`src/rtl/lsu_ram_bridge_pkg.sv`:
```
// Shared definitions for the load/store RAM bridge: access size encodings,
// bridge FSM states, captured-request payload and the clogb2 helper that the
// RAM also uses to size its address port.
package lsu_ram_bridge_pkg;

    // Access size encodings carried on req_size.
    localparam logic [1:0] SIZE_B = 2'd0;
    localparam logic [1:0] SIZE_H = 2'd1;
    localparam logic [1:0] SIZE_W = 2'd2;
    localparam logic [1:0] SIZE_X = 2'd3;

    typedef enum logic [1:0] {
        ST_IDLE = 2'd0,
        ST_ACC2 = 2'd1,
        ST_RDW  = 2'd2,
        ST_RSP  = 2'd3
    } lsu_state_e;

    // Request fields kept past the accept cycle for load alignment.
    typedef struct packed {
        logic [1:0] off;
        logic [1:0] size;
        logic       uns;
    } lsu_req_meta_t;

    // Number of bits needed to represent value (clogb2(2047) = 11).
    function automatic int unsigned clogb2(input int unsigned value);
        int unsigned v;
        int unsigned r;
        v = value;
        r = 0;
        for (int i = 0; i < 32; i++) begin
            if (v != 0) begin
                r = r + 1;
                v = v >> 1;
            end
        end
        return r;
    endfunction

    // Unshifted byte-lane mask for an access size; illegal size gives no lanes.
    function automatic logic [3:0] size_mask(input logic [1:0] size);
        case (size)
            SIZE_B:  return 4'b0001;
            SIZE_H:  return 4'b0011;
            SIZE_W:  return 4'b1111;
            default: return 4'b0000;
        endcase
    endfunction

endpackage

```
`src/rtl/lsu_ram_bridge_load_align.sv`:
```
// lsu_load_align: combinational load data shift and extend.
//   hi, lo   : second and first RAM words of the access ({hi, lo} window)
//   offset   : byte offset of the access within lo
//   size     : SIZE_B / SIZE_H / SIZE_W
//   uns      : 1 = zero-extend, 0 = sign-extend
//   rdata_c  : right-aligned, extended load data
module lsu_load_align
    import lsu_ram_bridge_pkg::*;
(
    input  logic [31:0] hi,
    input  logic [31:0] lo,
    input  logic [1:0]  offset,
    input  logic [1:0]  size,
    input  logic        uns,
    output logic [31:0] rdata_c
);

    logic [31:0] word_c;

    // Only the low word of the shifted 64-bit window is ever needed.
    assign word_c = 32'({hi, lo} >> {offset, 3'b000});

    always_comb begin
        rdata_c = word_c;
        case (size)
            SIZE_B:  rdata_c = {{24{~uns & word_c[7]}}, word_c[7:0]};
            SIZE_H:  rdata_c = {{16{~uns & word_c[15]}}, word_c[15:0]};
            default: rdata_c = word_c;
        endcase
    end

endmodule

```
`src/rtl/lsu_ram_bridge.sv`:
```
// lsu_ram_bridge: byte-addressed valid/ready load/store requests to word-indexed
// RAM port B accesses, with a held response register for load data.
//   clk, rst_n                      : clock, async active-low reset
//   req_valid/req_ready             : request handshake
//   req_we/addr/size/unsigned/wdata : request payload
//   rsp_valid/rsp_ready             : response handshake
//   rsp_rdata/rsp_err               : extended load data, access fault
//   ram_en/we/wem/addr/din, ram_dout: RAM port B (one-cycle read latency)
// Build option: define LSU_MISALIGN_SPLIT_EN to split misaligned accesses into
// two consecutive word accesses; otherwise misaligned accesses fault.
// ram_* and req_ready are combinational so the RAM sees the access in the
// accept cycle itself.
module lsu_ram_bridge
    import lsu_ram_bridge_pkg::*;
#(
    parameter int unsigned RAM_DEPTH = 2048,
    parameter logic [31:0] BASE_ADDR = 32'h0000_0000,
    localparam int unsigned AW = clogb2(RAM_DEPTH - 1)
) (
    input  logic          clk,
    input  logic          rst_n,
    input  logic          req_valid,
    output logic          req_ready,
    input  logic          req_we,
    input  logic [31:0]   req_addr,
    input  logic [1:0]    req_size,
    input  logic          req_unsigned,
    input  logic [31:0]   req_wdata,
    output logic          rsp_valid,
    input  logic          rsp_ready,
    output logic [31:0]   rsp_rdata,
    output logic          rsp_err,
    output logic          ram_en,
    output logic          ram_we,
    output logic [3:0]    ram_wem,
    output logic [AW-1:0] ram_addr,
    output logic [31:0]   ram_din,
    input  logic [31:0]   ram_dout
);

    lsu_state_e    state_q, state_d;
    lsu_req_meta_t meta_q;

    logic          accept;
    logic [1:0]    off;
    logic [31:0]   rel;
    logic [31:0]   widx;
    logic [3:0]    lane_m;
    logic          misal;
    logic          acc_err;
    logic          rsp_load;
    logic          rsp_err_d;
    logic [31:0]   rsp_rdata_d;
    logic [31:0]   align_hi;
    logic [31:0]   align_lo;
    logic [31:0]   align_rdata_c;

`ifdef LSU_MISALIGN_SPLIT_EN
    logic [7:0]    sh_mask;
    logic [63:0]   sh_data;
    logic          split_oob;
    logic          split_q;
    logic          we_q;
    logic [AW-1:0] w1_q;
    logic [3:0]    wem_hi_q;
    logic [31:0]   din_hi_q;
    logic [31:0]   lo_q;
`else
    logic [3:0]    sh_mask;
    logic [31:0]   sh_data;
`endif

    // Request decode: word index, lanes, alignment and fault detection.
    assign req_ready = (state_q == ST_IDLE) && rst_n;
    assign accept    = req_valid && req_ready;
    assign off       = req_addr[1:0];
    assign rel       = req_addr - BASE_ADDR;
    assign widx      = rel >> 2;
    assign lane_m    = size_mask(req_size);
    assign misal     = ((req_size == SIZE_W) && (off != 2'd0)) ||
                       ((req_size == SIZE_H) && (off == 2'd3));

`ifdef LSU_MISALIGN_SPLIT_EN
    assign sh_mask   = {4'b0000, lane_m} << off;
    assign sh_data   = {32'h0, req_wdata} << {off, 3'b000};
    assign split_oob = (widx + 32'd1) >= 32'(RAM_DEPTH);
    assign acc_err   = (req_size == SIZE_X) || (widx >= 32'(RAM_DEPTH)) ||
                       (misal && split_oob);
    assign align_hi  = split_q ? ram_dout : 32'h0;
    assign align_lo  = split_q ? lo_q : ram_dout;
`else
    assign sh_mask   = lane_m << off;
    assign sh_data   = req_wdata << {off, 3'b000};
    assign acc_err   = (req_size == SIZE_X) || (widx >= 32'(RAM_DEPTH)) || misal;
    assign align_hi  = 32'h0;
    assign align_lo  = ram_dout;
`endif

    lsu_load_align u_load_align (
        .hi      (align_hi),
        .lo      (align_lo),
        .offset  (meta_q.off),
        .size    (meta_q.size),
        .uns     (meta_q.uns),
        .rdata_c (align_rdata_c)
    );

    // State register.
    always_ff @(posedge clk or negedge rst_n) begin
        if (!rst_n) begin
            state_q <= ST_IDLE;
        end else begin
            state_q <= state_d;
        end
    end

    // Next state, RAM port drive and response load.
    always_comb begin
        state_d     = state_q;
        ram_en      = 1'b0;
        ram_we      = 1'b0;
        ram_wem     = 4'b0000;
        ram_addr    = '0;
        ram_din     = 32'h0;
        rsp_load    = 1'b0;
        rsp_err_d   = 1'b0;
        rsp_rdata_d = 32'h0;
        case (state_q)
            ST_IDLE: begin
                if (accept) begin
                    if (acc_err) begin
                        state_d   = ST_RSP;
                        rsp_load  = 1'b1;
                        rsp_err_d = 1'b1;
                    end else begin
                        ram_en   = 1'b1;
                        ram_we   = req_we;
                        ram_addr = widx[AW-1:0];
                        ram_wem  = sh_mask[3:0];
                        ram_din  = sh_data[31:0];
`ifdef LSU_MISALIGN_SPLIT_EN
                        if (misal) begin
                            state_d = ST_ACC2;
                        end else
`endif
                        if (req_we) begin
                            state_d  = ST_RSP;
                            rsp_load = 1'b1;
                        end else begin
                            state_d = ST_RDW;
                        end
                    end
                end
            end
`ifdef LSU_MISALIGN_SPLIT_EN
            ST_ACC2: begin
                ram_en   = 1'b1;
                ram_we   = we_q;
                ram_addr = w1_q;
                ram_wem  = wem_hi_q;
                ram_din  = din_hi_q;
                if (we_q) begin
                    state_d  = ST_RSP;
                    rsp_load = 1'b1;
                end else begin
                    state_d = ST_RDW;
                end
            end
`endif
            ST_RDW: begin
                state_d     = ST_RSP;
                rsp_load    = 1'b1;
                rsp_rdata_d = align_rdata_c;
            end
            ST_RSP: begin
                if (rsp_ready) begin
                    state_d = ST_IDLE;
                end
            end
            default: begin
                state_d = ST_IDLE;
            end
        endcase
    end

    // Request fields needed after the accept cycle.
    always_ff @(posedge clk or negedge rst_n) begin
        if (!rst_n) begin
            meta_q <= '0;
        end else if (accept) begin
            meta_q.off  <= off;
            meta_q.size <= req_size;
            meta_q.uns  <= req_unsigned;
        end
    end

`ifdef LSU_MISALIGN_SPLIT_EN
    // Second-access copies and the first read word of a split load.
    always_ff @(posedge clk or negedge rst_n) begin
        if (!rst_n) begin
            split_q  <= 1'b0;
            we_q     <= 1'b0;
            w1_q     <= '0;
            wem_hi_q <= 4'b0000;
            din_hi_q <= 32'h0;
            lo_q     <= 32'h0;
        end else begin
            if (accept) begin
                split_q  <= misal;
                we_q     <= req_we;
                w1_q     <= AW'(widx + 32'd1);
                wem_hi_q <= sh_mask[7:4];
                din_hi_q <= sh_data[63:32];
            end
            if (state_q == ST_ACC2) begin
                lo_q <= ram_dout;
            end
        end
    end
`endif

    // Held response; ram_dout may change after capture, rsp_rdata may not.
    always_ff @(posedge clk or negedge rst_n) begin
        if (!rst_n) begin
            rsp_valid <= 1'b0;
            rsp_rdata <= 32'h0;
            rsp_err   <= 1'b0;
        end else if (rsp_load) begin
            rsp_valid <= 1'b1;
            rsp_rdata <= rsp_rdata_d;
            rsp_err   <= rsp_err_d;
        end else if ((state_q == ST_RSP) && rsp_ready) begin
            rsp_valid <= 1'b0;
        end
    end

endmodule

```
`config.mk`:
```
export PLATFORM = ihp-sg13g2
export DESIGN_NAME = lsu_ram_bridge
export DESIGN_NICKNAME = d
export VERILOG_FILES = /design/src/rtl/lsu_ram_bridge_pkg.sv /design/src/rtl/lsu_ram_bridge_load_align.sv /design/src/rtl/lsu_ram_bridge.sv
export SDC_FILE = /design/constraint.sdc
export NUM_CORES = 1
export LEC_CHECK = 0
export ABC_CLOCK_PERIOD_IN_PS = 1540
export BUFFER_PORTS_ARGS = -buffer_cell sg13g2_buf_2
export CAP_MARGIN = 15
export CORE_MARGIN = 35
export CORE_UTILIZATION = 40
export CTS_CLUSTER_SIZE = 8
export DETAILED_ROUTE_END_ITERATION = 16
export PLACE_DENSITY = 0.69
export SYNTH_ARGS = -nofsm -noshare
export SYNTH_HDL_FRONTEND = slang
export SYNTH_SLANG_ARGS = --single-unit
```
`constraint.sdc`:
```
create_clock -name clk -period 1.54 [get_ports clk]
set_input_delay 0.077 -clock clk [delete_from_list [all_inputs] [get_ports clk]]
set_output_delay 0.077 -clock clk [all_outputs]
set_load 0.02 [all_outputs]
```
==> reports/results.ini, run 1 <==
[synthesis]
synth_area_leader_cell = dfrbpq_1
syn-instance-count = 416
synth.avg_cell_area_sq_um = 13.9
synth.top_cell.area_share_pct = 34.7
seq_area_frac_synth_pct = 34.7
ys_types = 30
synthesized_flop_and_latch_total = 41
cell_area_after_technology_mapping_sq_um = 5790
post_syn_nets = 520
synth.top_cells.by_area = dfrbpq_1, mux2_1, and2_1
synthesis.yosys.warnings = 1

[hold_path]
min-delay-start = req_addr[1]
hold_path_end = meta_q[4]
worst_hold_path.num_cells = 3
hp-class = in -> reg

[clocking]
clockBufferDepth = 2
cts_max_level = 3
clockRootBuffer = buf_4
clock_sinks = 41
tritoncts.num_buffers = 9
clk_transition_reported_paths_ns = 0.05
worst_skew_pair.late_latency_ns = 0.23
cts-hold-fix-buffers = 0
clock_tree_from_tritoncts = done

[timing]
worst-slew-pin-transition_ns = 0.341
hold_viol = 0
finalClockSkew_ns = 0.00739
number_of_max_fanout_violations_in_the_final_report = 0
final_period_minus_worst_setup_slack_ns = 1.43
post-route-period-util_pct = 92.8
slew_viol_final = 0
fin_ws_ns = 0.111
final.hold.worst_slack_ns = 0.0406
rsz0062_at_grt = yes
timing.slew.headroom_pct = 86.4
final-setup-viol-count = 0
max_freq_mhz = 700

[routing]
routed-wl-metal3_mm = 8.28
wl_metal4_um = 648
detail_route.iter0.violations = 224
drc = 0
firstDrtPassIters = 4
routed_via_density = 5.68
detail-route-antenna-nets = 0
route.vias.total = 3643
top_layer_used_by_detailed_routing = Metal5
finalWirelength_mm = 21.2
wl_per_cell_um = 33.0
detail_route.wirelength.metal2_mm = 12.2

[placed_design]
routabilityCongestion = 0.581
dp_worst_setup_slack_ns = 0.0452
post_place_cells = 622
placedInstanceArea_sq_um = 7500
io_buffer_count = 187
detailedPlacementHpwl_mm = 18.7

[grt]
antenna_found_initial = 0
vias_in_the_first_global_route = 3686
grtUsageTotal_pct = 7.50
grt_max_degree = 9
grt_first_pass_wirelength_mm = 29.4
globalRouteOverflowTotal = 0

[worst_setup_path]
end_kind = primary output
critical_path_arrival_ns = 1.35
timing.reg2reg.worst_path_depth = 6
r2r_end = rsp_rdata[25]
critical_path_required_ns = 1.46
critPathKind = reg -> out
ff2ff_setup_slack_ns = 0.27
cp-start-kind = register
r2r-start = meta_q[3]
path_max_fanout = 8

[power_and_ir_drop]
p_per_area_nw_per_um2 = 612
leakage_uw = 0.435
ir_drop_mv = 18.1
fin_total_pwr_uw = 4730

[floorplanning]
initial_standard_cell_utilization_of_the_core_pct = 41.2
num_io_pins = 188
die_width_um = 190
tap-cell-count = 0
die_h_um = 190
standard_cell_core_area_sq_um = 14100
placement_rows = 31
die_area_sq_um = 36200

[finish]
finish.instance_area_sq_um = 7740
fin_nets = 740
final_cell_mix = buf_2, buf_1, and2_1, nor2_1, nand2_1
fin_cells = 641
ant_cells = 0
flow.area_growth_from_synthesis_pct = 33.6
layout.cells.most_common = buf_2
share_of_final_layout_standard_cells_stronger_than_drive_strength_1_pct = 35.3

[status]
outcome = completed

[run]
maxCapViolations = 0

## registers in the layout (all words and copies together) (netlist names)
register / cells
meta_q: 5
rsp_err: 1
rsp_rdata: 32
rsp_valid: 1
state_q: 2
## synthesized netlist by cell type
cell type	n
buf_8	5
nand3_1	32
nand2_2	1
a221oi_1	1
nand2b_1	11
and3_1	1
nor3_2	2
nand2_1	41
and4_1	1
inv_1	5
o21ai_1	23
nand4_1	1
nor2b_1	6
nor2_1	44
a21o_1	1
or2_1	9
nor3_1	13
a21oi_2	10
mux2_1	34
nor4_1	1
nor4_2	2
dfrbpq_1	41
buf_4	5
a21oi_1	25
and2_1	48
a22oi_1	18
nor2_2	4
buf_1	19
buf_2	8
or4_1	4
## metrics by stage
step,TNS [ns],util [%]
after global placement,0,53.3
after CTS,0,54.6
after detailed placement,0,53.3
final,0,55.0
after floorplan,0,-
after global routing,-0.00687,55.0
## layout make-up
cell class	count	area, sq um
clock buffer	9	131
inverter	5	27.2
clock inverter	7	38.1
sequential	41	2010
multi-input combinational	333	3360
fill	847	6320
timing repair buffer	246	2170
## critical path: stages (launching register included)
cell and delay, ns:
dfrbpq_2 0.22, nor3_2 0.14, nand4_1 0.22, or2_2 0.27, buf_1 0.10, nor2_1 0.07, buf_2 0.12
## cells by family (layout without fill, tap and decap cells)
group                  count (synthesis)  count (layout)  share of synthesized area (%)
AND/OR/NAND/NOR                      221             221                           33.4
AO/OA/AOI/OAI                         78              78                           13.9
multiplexers                          34              34                           10.7
flip-flops                            41              41                           34.7
buffers and inverters                 42             267                           7.39
## power breakdown
group / switching (uW) / internal (uW)
combinational: 1120 / 898
sequential: 174 / 2060
clock: 250 / 228
## layer usage
layer   up-vias  GRT usage, %
Metal1     1896             -
Metal2     1648          20.2
Metal3       96          10.7
Metal4        3         0.108
Metal5        -             0
## timing repair
item / in CTS / in global routing
setup buffers: 1 / 2
gates resized for setup: 0 / 12
pin swaps: 0 / 1
setup endpoints to repair: 8 / 30
## worst max path at each step
stage                   to  cells after the start  slack, ns          from
2_1_floorplan  ram_din[11]                      7       0.41  req_addr[27]
3_3_place_gp    ram_din[0]                      9       0.10  req_addr[27]
3_5_place_dp    ram_din[0]                      9       0.05  req_addr[27]
4_1_cts         ram_din[0]                      7      0.008    state_q[1]
5_1_grt         ram_din[8]                      6     -0.007    state_q[1]
6_report        ram_din[8]                      6       0.11    state_q[1]
Power figures use the tool's default switching activity.
==> inputs of run 2 (changes only) <==
--- a/config.mk
+++ b/config.mk
@@ -9,10 +9,10 @@
 export BUFFER_PORTS_ARGS = -buffer_cell sg13g2_buf_2
 export CAP_MARGIN = 15
 export CORE_MARGIN = 35
-export CORE_UTILIZATION = 40
-export CTS_CLUSTER_SIZE = 8
+export CORE_UTILIZATION = 25
 export DETAILED_ROUTE_END_ITERATION = 16
-export PLACE_DENSITY = 0.69
+export PLACE_DENSITY = 0.47
 export SYNTH_ARGS = -nofsm -noshare
 export SYNTH_HDL_FRONTEND = slang
 export SYNTH_SLANG_ARGS = --single-unit
+export TNS_END_PERCENT = 5
==> run 2 against run 1 <==
Effect of this change:
- worst setup slack improved by 0.0093 ns
- sequential power about the same
- combinational power is essentially flat
- largest cell class unchanged
==> reports/results.ini, run 2 (synthesized netlist as in run 1, its figures left out) <==
[power_and_ir_drop]
p_per_area_nw_per_um2 = 646  ; +5.6%
ir_drop_mv = 6.93  ; -62%
power_switching_uw = 1620  ; +4.8%
fin_total_pwr_uw = 5030  ; +6.1%
power.switching_fraction_pct = 32.3  ; -0.42 points
leakage_uw = 0.950  ; +120%
power.clock.fraction_pct = 15.0  ; +4.9 points
pwr-share-seq_pct = 44.4  ; -2.8 points
combinational_group_share_of_total_power_pct = 40.6  ; -2.1 points
p_int_uw = 3400  ; +6.8%

[grt]
globalRouteOverflowTotal = 0  ; unchanged
grt_max_degree = 9  ; unchanged
grt_first_pass_wirelength_mm = 31.2  ; +6.1%
vias_in_the_first_global_route = 3849  ; +4.4%
grtUsageTotal_pct = 5.89  ; -1.6 points
antenna_found_initial = 0  ; unchanged

[finish]
share_of_final_layout_standard_cells_stronger_than_drive_strength_1_pct = 34.5  ; -0.73 points
final_cell_mix = buf_2, buf_1, and2_1, nor2_1
multiInputGateArea_sq_um = 3350  ; about the same
register_area_sq_um = 2010  ; -0.18%
largest_register_ffs = 32  ; unchanged
fin_nets = 739  ; -0.14%
flow.area_growth_from_synthesis_pct = 34.3
ant_cells = 0  ; unchanged
fillers = 1542  ; +82%
registers.top_by_ff_count = rsp_rdata
reg.largest.list = rsp_rdata (32), meta_q (5), state_q (2)
layout.cells.most_common = buf_2

[worst_setup_path]
critical_path_arrival_ns = 1.34  ; about the same
cp-start-kind = input port
critical_path_required_ns = 1.46  ; about the same
path_cells = buf_2 > or4_1 > nor4_2 > nand4_1 > buf_2 > or2_1 > buf_4 > nor3_2 > buf_2
crit_slowest_cell = or4_1
cp_slowest_stage_delay_ns = 0.21  ; -0.06 ns
path_max_fanout = 6  ; -2
critPathKind = in -> out
end_kind = primary output
path_common_cell = buf_2

[routing]
finalWirelength_mm = 22.6  ; +6.6%
wl_metal4_um = 154  ; -76%
route.vias.total = 3628  ; -0.41%
routed-wl-metal3_mm = 11.6  ; +40%
drc = 0  ; unchanged
detail_route.wirelength.metal2_mm = 10.8  ; -11%
firstDrtPassIters = 4  ; unchanged
detail-route-antenna-nets = 0  ; unchanged
routed_via_density = 5.67  ; -0.26%
wl_per_cell_um = 35.3  ; +6.8%
detail_route.iter0.violations = 153  ; -32%
top_layer_used_by_detailed_routing = Metal5

[clocking]
clock_sinks = 41  ; unchanged
clockRootBuffer = buf_8
clockBufferDepth = 2  ; unchanged
clock_tree_from_tritoncts = done
cts-hold-fix-buffers = 0  ; unchanged
cts_max_level = 3  ; unchanged
tritoncts.num_buffers = 9  ; unchanged
clk_transition_reported_paths_ns = 0.03  ; -0.02 ns
worst_skew_pair.late_latency_ns = 0.18  ; -0.05 ns

[timing]
post-route-period-util_pct = 92.2  ; -0.61 points
finalClockSkew_ns = 0.00291  ; -0.00448 ns
final_period_minus_worst_setup_slack_ns = 1.42  ; -0.00933 ns
hold_viol = 0  ; unchanged
worst-slew-pin-transition_ns = 0.386  ; +0.0449 ns
max_freq_mhz = 704  ; +0.66%
final.hold.worst_slack_ns = 0.0952  ; +0.0546 ns
number_of_max_fanout_violations_in_the_final_report = 0  ; unchanged
rsz0062_at_grt = no
final-setup-viol-count = 0  ; unchanged
timing.slew.headroom_pct = 84.6  ; -1.8 points
slew_viol_final = 0  ; unchanged
setup_total_negative_slack_ns = 0  ; unchanged
fin_ws_ns = 0.120  ; +0.00933 ns

[floorplanning]
placement_rows = 39  ; +26%
die_area_sq_um = 49400  ; +36%
initial_standard_cell_utilization_of_the_core_pct = 25.8  ; -15 points
num_io_pins = 188  ; unchanged
die_width_um = 222  ; +17%
tap-cell-count = 0  ; unchanged
die_h_um = 222  ; +17%
standard_cell_core_area_sq_um = 22400  ; +60%

[hold_path]
hp-class = in -> reg

[placed_design]
io_buffer_count = 187  ; unchanged
dp_worst_setup_slack_ns = 0.0791  ; +0.0339 ns
detailedPlacementHpwl_mm = 19.6  ; +4.8%
routabilityCongestion = 0.646  ; +11%

[run]
maxCapViolations = 0  ; unchanged

[status]
outcome = completed

## run 2: changes by cell type in the layout (fill, tap and decap cells not counted), sizes merged
| cell | delta |
|---|---|
| buf | -1 |
## run 2: repair_timing
action / CTS / global route
gates resized for setup: 0 / 2
endpoints found under the setup margin: 0 / 6
setup buffers: 0 / 3
## run 2: cell type report
cell class                      count  share of cell area, %
Multi-Input combinational cell    333                   43.1
Inverter                            5                  0.350
Clock inverter                      7                  0.490
Clock buffer                        9                   2.73
Sequential cell                    41                   25.8
Timing Repair Buffer              245                   27.5
## run 2: worst paths after layout
path / startpoint / to / slack [ns] / cells after the start
worst max-delay path: req_addr[27] / ram_wem[1] / 0.12 / 9
worst min-delay path: req_unsigned / meta_q[0] / 0.1 / 2
worst max register to register: state_q[1] / rsp_rdata[25] / 0.26 / 5
worst min register to register: rsp_rdata[15] / rsp_rdata[15] / 0.30 / 2
max in group asynchronous: rst_n / rsp_rdata[6] / 0.62 / 4
min in group asynchronous: rst_n / rsp_rdata[30] / 0.34 / 2
## run 2: per-layer routing
metal,global-route usage [%],vias up
Metal5,0,-
Metal4,0.0266,2
Metal3,10.7,41
Metal2,13.0,1681
Metal1,-,1904
## run 2: power groups by stage
stage | clock (uW) | combinational (uW) | sequential, uW
3_3_place_gp | 0 | 2050 | 2250
3_5_place_dp | 0 | 2070 | 2250
6_report | 754 | 2040 | 2230
2_1_floorplan | 0 | 1200 | 2370
4_1_cts | 772 | 2080 | 2240
5_1_grt | 816 | 2270 | 2280
## run 2: metrics by stage
step	std cells	util [%]	area, sq um
6_report	640	34.7	7780
3_3_place_gp	621	33.4	7500
5_1_grt	640	34.7	7780
4_1_cts	637	34.6	7750
2_1_floorplan	416	-	5790
3_5_place_dp	621	33.4	7500
## run 2: worst max-delay path: cells and delay by family
family / cells / cell delay (ns)
AND/OR/NAND/NOR: 5 / 0.82
buffers and inverters: 4 / 0.45
==> inputs of run 3 (changes only) <==
--- a/config.mk
+++ b/config.mk
@@ -12,6 +12,7 @@
 export CORE_UTILIZATION = 25
 export DETAILED_ROUTE_END_ITERATION = 16
 export PLACE_DENSITY = 0.47
+export SKIP_LAST_GASP = 1
 export SYNTH_ARGS = -nofsm -noshare
 export SYNTH_HDL_FRONTEND = slang
 export SYNTH_SLANG_ARGS = --single-unit
==> constraint.sdc (replaced) <==
create_clock -name clk -period 1.54 [get_ports clk]
set_input_delay 0.077 -clock clk [delete_from_list [all_inputs] [get_ports clk]]
set_output_delay 0.077 -clock clk [all_outputs]
set_load 0.05 [all_outputs]
==> run 3 against run 2 <==
Effect of this change:
- utilization is 0.18 points higher
- global-route usage is essentially flat
- first-iteration DRC count stayed put
- final area rose by 0.51%
- sequential power about the same
- sequential cell count did not move
- die area unchanged
- sequential share of layout area is 0.13 points lower
- clock skew is essentially flat
- largest cell class unchanged
- largest power group is now combinational logic
- highest routed layer is now Metal4
==> reports/results.ini, run 3 (synthesized netlist as in run 1, its figures left out) <==
[power_and_ir_drop]
p_per_area_nw_per_um2 = 689  ; +6.7%
fin_total_pwr_uw = 5390  ; +7.3%
leakage_uw = 0.948  ; -0.22%
ir_drop_mv = 7.56  ; +9.0%

[worst_setup_path]
crit_slowest_cell = dfrbpq_1
worst_path_top_cell_family_by_delay = simple AND/OR/NAND/NOR gates
critical_path_arrival_ns = 1.37  ; +0.03 ns
critPathKind = reg -> out
path_cells = nor3_2 > nand4_1 > buf_4 > nor2_2 > buf_2 > and2_1 > buf_2
path_max_fanout = 8  ; +2
cp_slowest_stage_delay_ns = 0.23  ; +0.02 ns
critical_path_cell_count = 7  ; -2
critical_path_buf_inv_count = 3  ; -1
timing.reg2reg.worst_path_depth = 5  ; unchanged
critical_path_required_ns = 1.46  ; about the same
end_kind = primary output
cp-start-kind = register
path_common_cell = buf_2

[timing]
slew_viol_final = 0  ; unchanged
final-setup-viol-count = 0  ; unchanged
hold_viol = 0  ; unchanged
max_freq_mhz = 691  ; -1.8%
finalClockSkew_ns = 0.00322  ; +0.000314 ns
worst-slew-pin-transition_ns = 0.371  ; -0.0146 ns
timing.slew.headroom_pct = 85.2  ; +0.58 points
post-route-period-util_pct = 93.9  ; +1.7 points
number_of_max_fanout_violations_in_the_final_report = 0  ; unchanged
final_period_minus_worst_setup_slack_ns = 1.45  ; +0.0265 ns

[placed_design]
placedInstanceArea_sq_um = 7540  ; +0.56%
io_buffer_count = 187  ; unchanged
detailedPlacementHpwl_mm = 19.5  ; -0.23%
routabilityCongestion = 0.648  ; +0.23%

[routing]
detail-route-antenna-nets = 0  ; unchanged
wl_per_cell_um = 35.1  ; -0.60%
route.vias.total = 3599  ; -0.80%
firstDrtPassIters = 4  ; unchanged
finalWirelength_mm = 22.4  ; -0.76%
routed_via_density = 5.63  ; -0.64%
drc = 0  ; unchanged
detail_route.iter0.violations = 153  ; unchanged

[finish]
ant_cells = 0  ; unchanged
final_cell_mix = buf_2, and2_1, buf_1, nor2_1
fin_nets = 738  ; -0.14%
largest_register_ffs = 32  ; unchanged
share_of_final_layout_standard_cells_stronger_than_drive_strength_1_pct = 35.1  ; +0.52 points
reg.largest.list = rsp_rdata (32), meta_q (5), state_q (2)
layout.cells.most_common = buf_2
flow.area_growth_from_synthesis_pct = 35.0
finish.instance_area_sq_um = 7820  ; +0.51%
final_core_utilization_pct = 34.9  ; +0.18 points
registers.top_by_ff_count = rsp_rdata

[floorplanning]
die_width_um = 222  ; unchanged
initial_standard_cell_utilization_of_the_core_pct = 25.8  ; unchanged
num_io_pins = 188  ; unchanged
tap-cell-count = 0  ; unchanged
standard_cell_core_area_sq_um = 22400  ; unchanged
die_h_um = 222  ; unchanged
placement_rows = 39  ; unchanged
die_area_sq_um = 49400  ; unchanged

[grt]
grtUsageTotal_pct = 5.87  ; -0.016 points
globalRouteOverflowTotal = 0  ; unchanged
grt_first_pass_wirelength_mm = 31.1  ; -0.32%
grt_max_degree = 9  ; unchanged
vias_in_the_first_global_route = 3869  ; +0.52%
antenna_found_initial = 0  ; unchanged

[hold_path]
hp-class = in -> reg
worst_hold_path.num_cells = 2  ; unchanged

[clocking]
clockRootBuffer = buf_8
cts_max_level = 3  ; unchanged
cts-hold-fix-buffers = 0  ; unchanged
clk_transition_reported_paths_ns = 0.03  ; about the same
tritoncts.num_buffers = 9  ; unchanged
worst_skew_pair.late_latency_ns = 0.18  ; about the same
clockBufferDepth = 2  ; unchanged
clock_tree_from_tritoncts = done
clock_sinks = 41  ; unchanged

[run]
maxCapViolations = 0  ; unchanged

[status]
outcome = completed

[run 3: cell types whose count changed in the layout (fill, tap and decap cells not counted), sizes merged]
cell	before	now
buf	254	253
[run 3: stage by stage]
step	cells	setup WS, ns	setup TNS, ns	hold slack, ns
after floorplan	416	0.173	0	0.174
after global routing	639	-0.0105	-0.0282	0.0942
after CTS	638	0.0619	0	0.0834
after global placement	622	0.105	0	0.267
final	639	0.0937	0	0.0960
after detailed placement	622	0.0653	0	0.276
[run 3: area by class of cell]
type                            instances  area (sq um)
Clock inverter                          7          38.1
Multi-Input combinational cell        333          3350
Sequential cell                        41          2010
Fill cell                            1543         14600
Clock buffer                            9           212
Timing Repair Buffer                  244          2180
Inverter                                5          27.2
[run 3: what timing repair did]
item                       in CTS  in global routing
setup buffers                   0                  1
setup endpoints to repair       0                  1
gates resized for setup         0                  4
hold endpoints to repair        0                  0
[run 3: power by group]
group | internal (uW) | switching (uW)
combinational | 903 | 1490
clock | 443 | 313
sequential | 2060 | 184
total | 3410 | 1980
[run 3: final timing paths]
kind,start,to,slack [ns]
max reg2reg,state_q[1],rsp_rdata[29],0.24
max in group asynchronous,rst_n,rsp_rdata[29],0.60
min reg2reg,rsp_rdata[6],rsp_rdata[6],0.30
max,state_q[1],ram_din[0],0.09
min in group asynchronous,rst_n,rsp_rdata[23],0.34
min,req_unsigned,meta_q[0],0.1
[run 3: layer usage]
layer   wire [um]  vias up  share of wire, %  global-route usage, %
Metal1          -     1901                 -                      -
Metal2      10700     1658                48                   12.7
Metal3      11600       40                52                   10.9
Metal4        125        0              0.56                      0
Metal5          0        -                 0                      0
